<file path="src/rtl/vote_tally_fsm_pkg.sv">
// ---------------------------------------------------------------------------
// vote_pkg : shared types and constants for the vote tally stage.
//   state_e       - booth FSM states (IDLE, ARMED, COMMIT, WAIT_REL)
//   bcd_t         - one 4-bit BCD digit
//   tally_t       - three BCD digits {hund, tens, ones}
//   BCD_MAX       - largest legal BCD digit value (9)
//   TALLY_MAX     - largest tally value (999); TALLY_MAX_BCD is its BCD form
// Optional feature macro used elsewhere in the slice: VOTE_TOTAL_EN.
// ---------------------------------------------------------------------------
package vote_pkg;

    typedef enum logic [1:0] {
        IDLE     = 2'd0,
        ARMED    = 2'd1,
        COMMIT   = 2'd2,
        WAIT_REL = 2'd3
    } state_e;

    typedef logic [3:0] bcd_t;

    typedef struct packed {
        bcd_t hund;
        bcd_t tens;
        bcd_t ones;
    } tally_t;

    localparam bcd_t   BCD_MAX       = 4'd9;
    localparam int     TALLY_MAX     = 999;
    localparam tally_t TALLY_MAX_BCD = '{hund: BCD_MAX, tens: BCD_MAX, ones: BCD_MAX};
    localparam tally_t TALLY_ZERO    = '{hund: 4'd0, tens: 4'd0, ones: 4'd0};

endpackage

</file>
<file path="src/rtl/vote_tally_fsm_if.sv">
// ---------------------------------------------------------------------------
// vote_tally_fsm_if : booth-side bus of the vote tally stage.
//   ballot_en   officer arm request (rising edge arms one vote)
//   vote_btn    N_CAND candidate buttons, one-hot when valid
//   disp_sel    candidate whose tally is shown
//   digit_*     BCD digits of the selected tally
//   ready       booth accepting a vote
//   voted_pulse one-cycle pulse on commit
//   err_multi   one-cycle pulse on first multi-button press
//   sat         selected tally is at 999
//   total_*     BCD total of all votes (only with VOTE_TOTAL_EN)
// Modports: master drives the inputs (officer/buttons/display select),
// slave is the tally stage itself.
// ---------------------------------------------------------------------------
interface vote_tally_fsm_if
    import vote_pkg::*;
#(
    parameter int N_CAND = 4,
    parameter int SEL_W  = 2
);
    logic              ballot_en;
    logic [N_CAND-1:0] vote_btn;
    logic [SEL_W-1:0]  disp_sel;
    bcd_t              digit_ones;
    bcd_t              digit_tens;
    bcd_t              digit_hund;
    logic              ready;
    logic              voted_pulse;
    logic              err_multi;
    logic              sat;
`ifdef VOTE_TOTAL_EN
    bcd_t              total_ones;
    bcd_t              total_tens;
    bcd_t              total_hund;
`endif

    modport master (
        output ballot_en, vote_btn, disp_sel,
`ifdef VOTE_TOTAL_EN
        input  total_ones, total_tens, total_hund,
`endif
        input  digit_ones, digit_tens, digit_hund, ready, voted_pulse, err_multi, sat
    );

    modport slave (
        input  ballot_en, vote_btn, disp_sel,
`ifdef VOTE_TOTAL_EN
        output total_ones, total_tens, total_hund,
`endif
        output digit_ones, digit_tens, digit_hund, ready, voted_pulse, err_multi, sat
    );

endinterface

</file>
<file path="src/rtl/bcd3_incr_sat.sv">
// ---------------------------------------------------------------------------
// bcd3_incr_sat : combinational three-digit BCD increment, saturating at 999.
//   val_i  current tally {hund, tens, ones}, each digit 0-9
//   val_o  val_i + 1 in BCD, or 999 unchanged when val_i is already 999
// ---------------------------------------------------------------------------
module bcd3_incr_sat
    import vote_pkg::*;
(
    input  tally_t val_i,
    output tally_t val_o
);

    // Ripple the +1 through the digits; a digit at 9 wraps to 0 and carries.
    always_comb begin
        val_o = val_i;
        if (val_i == TALLY_MAX_BCD) begin
            val_o = val_i;
        end else if (val_i.ones != BCD_MAX) begin
            val_o.ones = val_i.ones + 4'd1;
        end else if (val_i.tens != BCD_MAX) begin
            val_o.ones = 4'd0;
            val_o.tens = val_i.tens + 4'd1;
        end else begin
            // hund cannot be 9 here, otherwise the saturation branch was taken
            val_o.ones = 4'd0;
            val_o.tens = 4'd0;
            val_o.hund = val_i.hund + 4'd1;
        end
    end

endmodule

</file>
<file path="src/rtl/vote_tally_fsm.sv">
// ---------------------------------------------------------------------------
// vote_tally_fsm : booth-side vote capture and per-candidate BCD tally.
//   clk    system clock, rising edge
//   reset  synchronous active-high; clears FSM, debounce and all tallies
//   bus    vote_tally_fsm_if.slave (ballot_en, vote_btn, disp_sel in;
//          digits, ready, voted_pulse, err_multi, sat out)
// An officer rising edge on ballot_en arms the booth; one button held
// stable for DEBOUNCE_CYC cycles commits a vote, then the booth waits for
// all buttons to be released before it can be armed again.
// Optional feature: define VOTE_TOTAL_EN to add a saturating BCD total of
// all committed votes on bus.total_{ones,tens,hund}.
// ---------------------------------------------------------------------------
module vote_tally_fsm
    import vote_pkg::*;
#(
    parameter int N_CAND       = 4,
    parameter int SEL_W        = 2,
    parameter int DEBOUNCE_CYC = 16
)(
    input  logic             clk,
    input  logic             reset,
    vote_tally_fsm_if.slave  bus
);

    localparam int                CNT_W    = $clog2(DEBOUNCE_CYC + 1);
    localparam logic [CNT_W-1:0]  CNT_DONE = CNT_W'(DEBOUNCE_CYC);

    state_e             state_q, state_d;
    logic               prev_en_q;
    logic [CNT_W-1:0]   cnt_q, cnt_d;
    logic [N_CAND-1:0]  cand_q, cand_d;
    logic               lock_q, lock_d;
    tally_t             tally_q     [N_CAND];
    tally_t             tally_inc_s [N_CAND];

    logic               rise_s;
    logic               btn_none_s;
    logic               btn_multi_s;
    logic               ready_s;
    logic               voted_s;
    logic               err_s;
    tally_t             sel_s;

    assign rise_s      = bus.ballot_en & ~prev_en_q;
    assign btn_none_s  = (bus.vote_btn == {N_CAND{1'b0}});
    // x & (x-1) clears the lowest set bit; anything left means two or more
    assign btn_multi_s = !btn_none_s &&
                         ((bus.vote_btn & (bus.vote_btn - N_CAND'(1))) != {N_CAND{1'b0}});

    genvar g;
    generate
        for (g = 0; g < N_CAND; g++) begin : g_incr
            bcd3_incr_sat u_incr (
                .val_i (tally_q[g]),
                .val_o (tally_inc_s[g])
            );
        end
    endgenerate

    // State register.
    always_ff @(posedge clk) begin
        if (reset) begin
            state_q <= IDLE;
        end else begin
            state_q <= state_d;
        end
    end

    // Debounce counter, latched candidate and multi-press lockout.
    // The lockout is set by a multi-press and only released when every
    // button is up, so a partial release does not start a new count.
    always_comb begin
        cnt_d  = cnt_q;
        cand_d = cand_q;
        lock_d = lock_q;
        case (state_q)
            ARMED: begin
                if (btn_none_s) begin
                    cnt_d  = {CNT_W{1'b0}};
                    lock_d = 1'b0;
                end else if (btn_multi_s) begin
                    cnt_d  = {CNT_W{1'b0}};
                    lock_d = 1'b1;
                end else if (lock_q) begin
                    cnt_d  = {CNT_W{1'b0}};
                end else if (bus.vote_btn == cand_q) begin
                    cnt_d  = cnt_q + CNT_W'(1);
                end else begin
                    cand_d = bus.vote_btn;
                    cnt_d  = CNT_W'(1);
                end
            end
            default: begin
                cnt_d  = {CNT_W{1'b0}};
                lock_d = 1'b0;
            end
        endcase
    end

    // Next-state logic.
    always_comb begin
        state_d = state_q;
        case (state_q)
            IDLE:     state_d = rise_s ? ARMED : IDLE;
            ARMED:    state_d = (cnt_d == CNT_DONE) ? COMMIT : ARMED;
            COMMIT:   state_d = WAIT_REL;
            WAIT_REL: state_d = btn_none_s ? IDLE : WAIT_REL;
            default:  state_d = IDLE;
        endcase
    end

    // FSM outputs decoded from the current state.
    always_comb begin
        ready_s = 1'b0;
        voted_s = 1'b0;
        err_s   = 1'b0;
        case (state_q)
            ARMED: begin
                ready_s = 1'b1;
                err_s   = btn_multi_s & ~lock_q;
            end
            COMMIT:  voted_s = 1'b1;
            default: begin
                ready_s = 1'b0;
                voted_s = 1'b0;
                err_s   = 1'b0;
            end
        endcase
    end

    // Arming edge history and debounce bookkeeping registers.
    always_ff @(posedge clk) begin
        if (reset) begin
            prev_en_q <= 1'b0;
            cnt_q     <= {CNT_W{1'b0}};
            cand_q    <= {N_CAND{1'b0}};
            lock_q    <= 1'b0;
        end else begin
            prev_en_q <= bus.ballot_en;
            cnt_q     <= cnt_d;
            cand_q    <= cand_d;
            lock_q    <= lock_d;
        end
    end

    // Per-candidate tallies; only the latched candidate moves in COMMIT.
    always_ff @(posedge clk) begin
        for (int i = 0; i < N_CAND; i++) begin
            if (reset) begin
                tally_q[i] <= TALLY_ZERO;
            end else if ((state_q == COMMIT) && cand_q[i]) begin
                tally_q[i] <= tally_inc_s[i];
            end else begin
                tally_q[i] <= tally_q[i];
            end
        end
    end

    // Display mux; an out-of-range select matches no candidate and shows 0.
    always_comb begin
        sel_s = TALLY_ZERO;
        for (int i = 0; i < N_CAND; i++) begin
            sel_s = (bus.disp_sel == SEL_W'(i)) ? tally_q[i] : sel_s;
        end
    end

    assign bus.digit_ones  = sel_s.ones;
    assign bus.digit_tens  = sel_s.tens;
    assign bus.digit_hund  = sel_s.hund;
    assign bus.sat         = (sel_s == TALLY_MAX_BCD);
    assign bus.ready       = ready_s;
    assign bus.voted_pulse = voted_s;
    assign bus.err_multi   = err_s;

`ifdef VOTE_TOTAL_EN
    tally_t total_q;
    tally_t total_inc_s;

    bcd3_incr_sat u_total_incr (
        .val_i (total_q),
        .val_o (total_inc_s)
    );

    // Grand total of committed votes, saturating on its own.
    always_ff @(posedge clk) begin
        if (reset) begin
            total_q <= TALLY_ZERO;
        end else if (state_q == COMMIT) begin
            total_q <= total_inc_s;
        end else begin
            total_q <= total_q;
        end
    end

    assign bus.total_ones = total_q.ones;
    assign bus.total_tens = total_q.tens;
    assign bus.total_hund = total_q.hund;
`endif

endmodule
</file>
<file path="src/flat_wrapper.sv">
// flat-port wrapper written by rule: the top's interface ports become plain ports
module vote_tally_fsm_flat import vote_pkg::*;
#(
    parameter int N_CAND       = 4,
    parameter int SEL_W        = 2,
    parameter int DEBOUNCE_CYC = 16
)
  (clk, reset, bus_ballot_en, bus_vote_btn, bus_disp_sel, bus_digit_ones, bus_digit_tens, bus_digit_hund, bus_ready, bus_voted_pulse, bus_err_multi, bus_sat);
  vote_tally_fsm_if #(.N_CAND(N_CAND), .SEL_W(SEL_W)) bus_i ();
  input  logic clk;
  input  logic reset;
  input wire logic [$bits(bus_i.ballot_en)-1:0] bus_ballot_en;
  input wire logic [$bits(bus_i.vote_btn)-1:0] bus_vote_btn;
  input wire logic [$bits(bus_i.disp_sel)-1:0] bus_disp_sel;
  output wire logic [$bits(bus_i.digit_ones)-1:0] bus_digit_ones;
  output wire logic [$bits(bus_i.digit_tens)-1:0] bus_digit_tens;
  output wire logic [$bits(bus_i.digit_hund)-1:0] bus_digit_hund;
  output wire logic [$bits(bus_i.ready)-1:0] bus_ready;
  output wire logic [$bits(bus_i.voted_pulse)-1:0] bus_voted_pulse;
  output wire logic [$bits(bus_i.err_multi)-1:0] bus_err_multi;
  output wire logic [$bits(bus_i.sat)-1:0] bus_sat;
  assign bus_i.ballot_en = bus_ballot_en;
  assign bus_i.vote_btn = bus_vote_btn;
  assign bus_i.disp_sel = bus_disp_sel;
  assign bus_digit_ones = bus_i.digit_ones;
  assign bus_digit_tens = bus_i.digit_tens;
  assign bus_digit_hund = bus_i.digit_hund;
  assign bus_ready = bus_i.ready;
  assign bus_voted_pulse = bus_i.voted_pulse;
  assign bus_err_multi = bus_i.err_multi;
  assign bus_sat = bus_i.sat;
  vote_tally_fsm #(.N_CAND(N_CAND), .SEL_W(SEL_W), .DEBOUNCE_CYC(DEBOUNCE_CYC)) u_core (.clk(clk), .reset(reset), .bus(bus_i));
endmodule
</file>
<file path="config.mk">
export PLATFORM = asap7
export DESIGN_NAME = vote_tally_fsm_flat
export DESIGN_NICKNAME = d
export VERILOG_FILES = /design/src/rtl/vote_tally_fsm_pkg.sv /design/src/rtl/vote_tally_fsm_if.sv /design/src/rtl/bcd3_incr_sat.sv /design/src/rtl/vote_tally_fsm.sv /design/src/flat_wrapper.sv
export SDC_FILE = /design/constraint.sdc
export NUM_CORES = 1
export LEC_CHECK = 0
export ABC_AREA = 1
export BUFFER_PORTS_ARGS = -buffer_cell BUFx2_ASAP7_75t_R
export CORE_MARGIN = 3
export CORE_UTILIZATION = 36
export CORNER = BC
export CTS_BUF_LIST = BUFx8_ASAP7_75t_R
export CTS_CLUSTER_DIAMETER = 15
export CTS_CLUSTER_SIZE = 30
export DETAILED_ROUTE_END_ITERATION = 16
export MAX_ROUTING_LAYER = M5
export SETUP_SLACK_MARGIN = 50.0
export SKIP_CTS_REPAIR_TIMING = 1
export SLEW_MARGIN = 20
export SYNTH_ARGS = -nofsm -noshare
export SYNTH_HDL_FRONTEND = slang
export SYNTH_SLANG_ARGS = --single-unit
</file>
<file path="constraint.sdc">
# times in ps, capacitances in fF
create_clock -name clk -period 556 [get_ports clk]
set_input_delay 55.6 -clock clk [delete_from_list [all_inputs] [get_ports clk]]
set_output_delay 55.6 -clock clk [all_outputs]
set_load 5 [all_outputs]
</file>
After elaboration in Yosys (flattened, before gate mapping)
Memories as Yosys holds them, arrays and structs flattened.
Cells that the tools add are included.
{"block": "word_totals", "in_bits": 9, "mem_bits_rw": 48, "word_cells": 140, "reg_bits": 13, "n_memories": 1}
{"block": "op_classes", "eq_ne": 21, "muxes": 70, "n_bitwise": 17, "reduce_logical": 12, "addsub": 14}
{"memory": "u_core.tally_q", "depth": 4, "word_bits": 12, "rd": 4, "rd_ports_with_merged_regs": 0, "wr": 4, "line_no": "vote_tally_fsm.sv:33", "text": "tally_t tally_q [N_CAND];"}
{"operator": "$mux W12", "n": 16}
{"operator": "$mux W8", "n": 8}
{"operator": "$eq A12 B12 Y1 const B", "n": 5}
{"operator": "$add A4 B1 Y4 const B", "n": 12}
{"operator": "$mux W4", "n": 8}
{"operator": "$ne A4 B4 Y1 const B", "n": 8}
{"operator": "$mux W1", "n": 30}
{"operator": "$mux W5", "n": 5}
{"operator": "$eq A2 B2 Y1 const B", "n": 4}
{"operator": "$or A1 B1 Y1", "n": 8}
{"operator": "$pmux W2 S4", "n": 1}
{"operator": "$not A1 Y1", "n": 6}
{"operator": "$add A5 B1 Y5 const B", "n": 1}
{"operator": "$eq A5 B5 Y1 const B", "n": 1}
{"operator": "$logic_and A1 B1 Y1", "n": 5}
{"operator": "$reduce_and A5 Y1", "n": 1}
{"operator": "$and A4 B4 Y4", "n": 1}
{"operator": "$eq A2 B1 Y1 const B", "n": 2}
{"operator": "$eq A4 B4 Y1", "n": 1}
{"operator": "$logic_not A2 Y1", "n": 2}
{"operator": "$logic_not A4 Y1", "n": 1}
{"operator": "$mux W2", "n": 2}
{"operator": "$reduce_bool A4 Y1", "n": 1}
{"operator": "$sub A4 B1 Y4 const B", "n": 1}
{"operator": "other kinds (3)", "n": 4}

Depth between registers and ports, before layout
Gate-level depths: netlist of run 1.
{"block": "depth", "word_depth": 10, "ltp_mapped": 11, "mapped_depth_nobuf": 10}

By module
Synthesis of run 1 repeated with hierarchy kept, for this count alone.
{"block": "hier_totals", "cells_unflattened": 542, "area_unflattened_um2": 66.004}
{"module": "vote_tally_fsm", "n_inst": 1, "area_each_um2": 43.725, "cells_per_inst": 334}
{"module": "bcd3_incr_sat", "n_inst": 4, "area_each_um2": 5.570, "cells_per_inst": 52}

Worst setup path after synthesis of run 1
No wires, ideal clock.
{"block": "synth_timing", "path_kind": "input port to output port", "start": "in bus_disp_sel[0]", "end": "out bus_sat", "stages": 10, "arrival_time_ps": 206.6, "path_slack_ps": 293.8, "path_cell_list": "BUFx4f > AND2x2 > BUFx6f > INVx3 > OA21x2 > AOI22x1 > NAND2x1 > NOR2x1 > NAND2x1 > NOR2x1"}
{"block": "synth_between", "elab_chain_len": 6, "word_cells_on_any_way": 9}
{"element": "from (decl)", "line_no": "flat_wrapper.sv:14", "text": "input wire logic [$bits(bus_i.disp_sel)-1:0] bus_disp_sel;"}
{"element": "$logic_not A2 Y1", "line_no": "vote_tally_fsm.sv:163", "text": "sel_s = (bus.disp_sel == SEL_W'(i)) ? tally_q[i] : sel_s;"}
{"element": "$mux W12 (3 in series)", "line_no": "vote_tally_fsm.sv:163"}
{"element": "$mux W12 (*)", "line_no": "vote_tally_fsm.sv:163"}
{"element": "net bus_digit_hund[0]", "line_no": "flat_wrapper.sv:17", "text": "output wire logic [$bits(bus_i.digit_hund)-1:0] bus_digit_hund;"}
{"element": "$eq A12 B12 Y1 (*)", "line_no": "vote_tally_fsm.sv:170", "text": "assign bus.sat = (sel_s == TALLY_MAX_BCD);"}
{"element": "to (decl)", "line_no": "flat_wrapper.sv:21", "text": "output wire logic [$bits(bus_i.sat)-1:0] bus_sat;"}
Mark *: on every way through the listed nets, which the timed path passes. The rest lies on a longest branch.

Worst setup path after layout of run 1
{"block": "layout_timing", "start": "in bus_disp_sel[1]", "end": "out bus_sat"}
{"block": "layout_between", "elab_chain_len": 6, "word_cells_on_any_way": 9}
{"element": "$logic_not A2 Y1", "line_no": "vote_tally_fsm.sv:163"}
{"element": "$mux W12 (3 in series)", "line_no": "vote_tally_fsm.sv:163"}
{"element": "$mux W12 (*)", "line_no": "vote_tally_fsm.sv:163"}
{"element": "$eq A12 B12 Y1 (*)", "line_no": "vote_tally_fsm.sv:170"}
Mark *: on every way between the ends. The rest lies on a longest branch, timed or not.

==> results.toml, run 1 <==
[run_status]
outcome = "completed"

[setup_path]
cp-start-kind = "input pin"
reg2reg_to = "u_core.tally_q[2][7]"
cp-end-kind = "output pin"
reg2reg_setup_slack_ps = 310
timing.rr.start = "u_core.tally_q[2][1]"
cp_data_required_time_ps = 500
crit_type = "in -> out"
critPathMaxFanout = 15
crit_arrival_ps = 242
rr_worst_depth = 8
startpoint = "bus_disp_sel[1]"

[pwr]
clkPwrFrac = 0.389
p_leak_uw = 0.04289
power_density_nw_per_um2 = 6226
seqPwrFrac = 0.431
p_int_uw = 304.6
switching_share = 0.2870
combPwrFrac = 0.180
switching_power_uw = 122.6
ir_drop_mv = 1.574

[grt]
grt_pass1_wl_microns = 1916
grt_max_degree = 27
grt.total_usage = 0.05280
overflow = 0
grt_pass1_vias = 3943

[placement]
globalplace.congestion = 0.6429
place_ws_ps = 255.2
place_hpwl_microns = 981.5
dp_cells = 638
portBuffers = 24
place_area_sq_um = 66.27

[timing]
post-route-period-util = 0.5349
setup_viol = 0
slew_headroom = 0.7054
hold_violations = 0
fin_skew_ps = 2.357
finalMaxSlewViolations = 0
worst_pin_slew_ps = 94.28
fin_tns_setup_ps = 0
fin_ws_ps = 258.6
rsz0062_at_grt = "false"
max_freq_mhz = 3363
min_period_ps = 297.4

[clocking]
root_buffer = "BUFx8"
htree_levels = 3
insertion_delay_ps = 40
cts_tree = "done"
cts_buffers = 9
clkTransAtPathRegs_ps = 12
cts.sinks = 61
cts_max_path_buffers = 2

[die]
die_area_sq_um = 369.7
core-area_sq_um = 170.8
num_rows = 48
io_pins = 25
fp.dieH_microns = 19.23
initial_utilization = 0.3689
die_x_microns = 19.23

[synth]
ys.flop_type = "DFFHQNx1"
syn-num-nets = 540
synth_warnings = 1
synth_cell_types = 36
synthCells = 531
synthArstFlopShare = 0
synth.top_cell.area_share = 0.2823
synth_area_sq_um = 63.00
avgSynthCellArea_sq_um = 0.1186
synth.area.top_cells = "DFFHQNx1 28%, NAND2x1 11%, NOR2x1 7.9%"
synth-seq-cells = 61
synth_area_leader_cell = "DFFHQNx1"
seq_area_frac_synth = 0.2823

[layout]
fin_cells = 654
antenna-diode-count = 0
syn_to_final_growth_pct = 8.933
fin_nets = 562
fillers = 843
final_area_sq_um = 68.63
layout_common_cells = "79 x INVx1, 79 x NAND2x1, 61 x DFFHQNx1"
drive_above_1_share = 0.2384

[worst_hold_path]
min_to = "u_core.prev_en_q"
min_path_type = "in -> reg"
worstHoldPathCells = 2
worstHoldStart = "bus_ballot_en"

[routing]
drc = 0
drt_iter0_drc = 88
vias = 4236
vias_per_cell = 6.477
totalWireLength_microns = 1210
ant_nets = 0
routedWlPerCell_microns = 1.850
firstDrtPassIters = 2

[job]
maxCapViolations = 0
==> power by group through the flow <==
stage	clock network, uW	logic (uW)	registers, uW
2_1_floorplan	0	68.3	187
3_3_place_gp	0	76.4	189
3_5_place_dp	0	77.1	189
4_1_cts	169	77.3	184
5_1_grt	174	80.1	185
6_report	166	76.8	184
==> worst max-delay path: stages <==
cell and delay, ps:
BUFx2 28, AND2x2 41, INVx3 19, OA21x2 19, AOI22x1 10, NAND2x1 13, NOR2x1 11, NAND2x1 11
NOR2x1 7, BUFx2 20
==> worst max path at each step <==
stage                     slack (ps)                    to
after floorplan                  294               bus_sat
after global placement           260  u_core.tally_q[2][8]
after detailed placement         255  u_core.tally_q[2][8]
after CTS                        261               bus_sat
after global routing             251               bus_sat
final                            259               bus_sat
==> cell type report <==
class | instances | area [sq um] | area share
multi-input combinational | 370 | 39.91 | 0.5815
sequential | 61 | 17.79 | 0.2592
inverter | 87 | 4.024 | 0.05864
tap | 96 | 2.799 | 0.04079
clock buffer | 12 | 2.100 | 0.03059
timing repair buffer | 24 | 1.750 | 0.02549
clock inverter | 4 | 0.2624 | 0.003824
==> cell families after synthesis <==
group           synth area share
compound gates            0.2243
xor+xnor                 0.07892
buf+inv                  0.08424
flops                     0.2823
simple gates              0.3302
==> registers in the layout, summed over array words and instances (netlist names) <==
register	flops
u_core.lock_q	1
u_core.cand_q	4
u_core.prev_en_q	1
u_core.cnt_q	5
u_core.tally_q	48
u_core.state_q	2
==> routing by layer <==
layer	vias up	wire length [microns]	GRT usage
M2	2312	495	0.08703
M6	0	0	-
M5	0	44	0.01702
M4	36	55	0.009528
M7	-	0	-
M3	129	615	0.08284
M1	1759	-	-
==> cells in the mapped netlist (2+ instances only) <==
cell type / count
OAI21x1: 36
AOI22x1: 13
INVx3: 4
AOI21x1: 20
XNOR2x2: 5
NAND2x2: 4
OAI22x1: 3
NOR2x2: 11
BUFx6f: 3
INVx1: 78
NAND2x1: 79
AND2x2: 19
AO22x1: 2
NOR2x1: 57
XOR2x2: 26
OA21x2: 13
AO21x1: 19
BUFx2: 4
OA211x2: 2
BUFx3: 5
DFFHQNx1: 61
NAND3x1: 7
AO21x2: 2
INVx2: 4
OR4x1: 4
AND3x1: 27
AO32x1: 8
AND4x1: 7
==> metrics by stage <==
| step | total power (uW) | utilization | hold slack, ps |
|---|---|---|---|
| finish | 427.3 | 0.4019 | 28.67 |
| global route | 439.1 | 0.4019 | 26.99 |
| CTS | 430.2 | 0.4019 | 26.41 |
| detailed placement | 266.2 | 0.3881 | 37.89 |
| global placement | 265.3 | 0.3881 | 37.46 |
| floorplan | 255.8 | - | 36.08 |
Power figures use the tool's default switching activity.
==> run 2, diff against run 1 <==
==> constraint.sdc (replaced) <==
# times in ps, capacitances in fF
create_clock -name clk -period 247 [get_ports clk]
set_input_delay 24.7 -clock clk [delete_from_list [all_inputs] [get_ports clk]]
set_output_delay 24.7 -clock clk [all_outputs]
set_load 5 [all_outputs]
==> run 2 against run 1 <==
Net effect:
- via count increased by 5.3%
- cell count increased by 8.1%
- critical path type is now reg -> out
- global-route usage increased by 0.11 points
- critical endpoint unchanged
- largest power group unchanged
- non-clock buffer count increased by 53
- first-iteration DRC count decreased by 60%
- worst hold slack got worse by 22 ps
==> results.toml, run 2 (synthesis results as in run 1) <==
[timing]
fin_tns_setup_ps = 0
hold_violations = 0
rsz0062_at_grt = "true"
worst_pin_slew_ps = 60.67
max_freq_mhz = 4327
finalMaxSlewViolations = 0
setup_viol = 0
fin_skew_ps = 2.528
fin_ws_ps = 15.89
min_period_ps = 231.1
hold-worst-slack_ps = 6.908
post-route-period-util = 0.9357
slew_headroom = 0.8104

[layout]
fin_cells = 707
fillers = 887
utilization = 0.4346
top_register = "u_core.tally_q"
final_common_cell = "NAND2x1"
largestRegisters = "u_core.tally_q: 48 flops, u_core.cnt_q: 5 flops, u_core.cand_q: 4 flops"
fin_nets = 615
layout_common_cells = "79 x NAND2x1, 66 x INVx1, 55 x NOR2x1"
drive_above_1_share = 0.3502
antenna-diode-count = 0
syn_to_final_growth_pct = 17.80
largest_reg_flops = 48

[die]
io_pins = 25
core-area_sq_um = 170.8
die_area_sq_um = 369.7
die_x_microns = 19.23
fp.dieH_microns = 19.23
initial_utilization = 0.3689
num_rows = 48

[worst_hold_path]
min_path_type = "in -> reg"

[pwr]
power_density_nw_per_um2 = 13180
p_int_uw = 690.8
seqPwrFrac = 0.422
p_leak_uw = 0.04994
switching_share = 0.2935
ir_drop_mv = 3.118
combPwrFrac = 0.208
clkPwrFrac = 0.370
switching_power_uw = 287.0

[clocking]
cts_tree = "done"
clkTransAtPathRegs_ps = 11
cts.sinks = 61
htree_levels = 3
root_buffer = "BUFx8"
cts_buffers = 9
insertion_delay_ps = 41
cts_max_path_buffers = 2

[setup_path]
critPathTopFamily = "simple AND/OR/NAND/NOR gates"
crit_arrival_ps = 206
rr_worst_depth = 9
critPathMaxFanout = 4
cp-start-kind = "flop"
path_depth = 8
cp-end-kind = "output pin"
timing.rr.start = "u_core.state_q[0]"
path_cells = "INVx2, AND2x2, OR4x1, NAND2x1, NOR2x1, NAND2x1, NOR2x1, BUFx3"
timing.critical_path.buf_inv = 2
startpoint = "u_core.tally_q[0][4]"
crit_path_max_incr_delay_ps = 47
cp_data_required_time_ps = 222
crit_path_end = "bus_sat"
crit_slowest_cell = "DFFHQNx1"
reg2reg_to = "u_core.tally_q[3][5]"
reg2reg_setup_slack_ps = 44
crit_type = "reg -> out"

[placement]
place_hpwl_microns = 983.6
place_ws_ps = 22.62
dp_cells = 643
globalplace.congestion = 0.5926
portBuffers = 24

[grt]
grt_max_degree = 25
overflow = 0
grt_pass1_wl_microns = 1966
grt.total_usage = 0.05391
grt_pass1_vias = 4086

[routing]
vias = 4461
drc = 0
vias_per_cell = 6.310
drt_iter0_drc = 35
firstDrtPassIters = 4
routedWlPerCell_microns = 1.805
totalWireLength_microns = 1276
ant_nets = 0

[run_status]
outcome = "completed"

[job]
maxCapViolations = 0
-- run 2: cell type report --
cell class / instances / area (sq um) / share of cell area
clock buffers: 11 / 1.925 / 0.02593
multi-input cells: 370 / 40.26 / 0.5424
well taps: 96 / 2.799 / 0.03772
clock inverters: 5 / 0.3062 / 0.004126
flip-flops and latches: 61 / 17.92 / 0.2415
repair buffers: 77 / 6.751 / 0.09096
inverters: 87 / 4.257 / 0.05737
-- run 2: worst min-delay path by stage --
stage	to	startpoint	depth (start not counted)
3_3_place_gp	u_core.tally_q[2][6]	u_core.tally_q[2][6]	1
2_1_floorplan	u_core.prev_en_q	bus_ballot_en	1
3_5_place_dp	u_core.tally_q[2][6]	u_core.tally_q[2][6]	1
4_1_cts	u_core.prev_en_q	bus_ballot_en	2
6_report	u_core.cand_q[1]	bus_vote_btn[1]	3
5_1_grt	u_core.cand_q[1]	bus_vote_btn[1]	3
-- run 2: per-stage QoR --
step                cell area (sq um)  power (uW)
global route                    74.21        1005
finish                          74.21       977.9
floorplan                       63.18       576.7
global placement                66.88       599.8
detailed placement              66.88       601.4
CTS                             69.11       955.4
-- run 2: worst reg2reg max path, stage by stage (launching register included) --
cell and delay, ps:
DFFHQNx2 49, INVx3 10, OR4x2 43, NOR2x2 19, NOR2x2 16, NAND2x2 13, INVx3 8, NOR2x2 15
NAND2x1 11, OAI21x1 6
-- run 2: layer usage --
layer,vias to the layer above,GRT usage,wire length [microns]
M7,-,-,0
M6,0,-,0
M5,0,0.01507,35
M4,32,0.01207,64
M3,127,0.08405,660
M2,2438,0.08935,514
M1,1864,-,-
-- run 2: power groups by stage --
stage	registers [uW]	clock network [uW]	logic, uW
floorplan	422	0	155
global placement	425	0	175
detailed placement	425	0	176
CTS	414	365	176
global route	414	379	212
finish	413	361	204
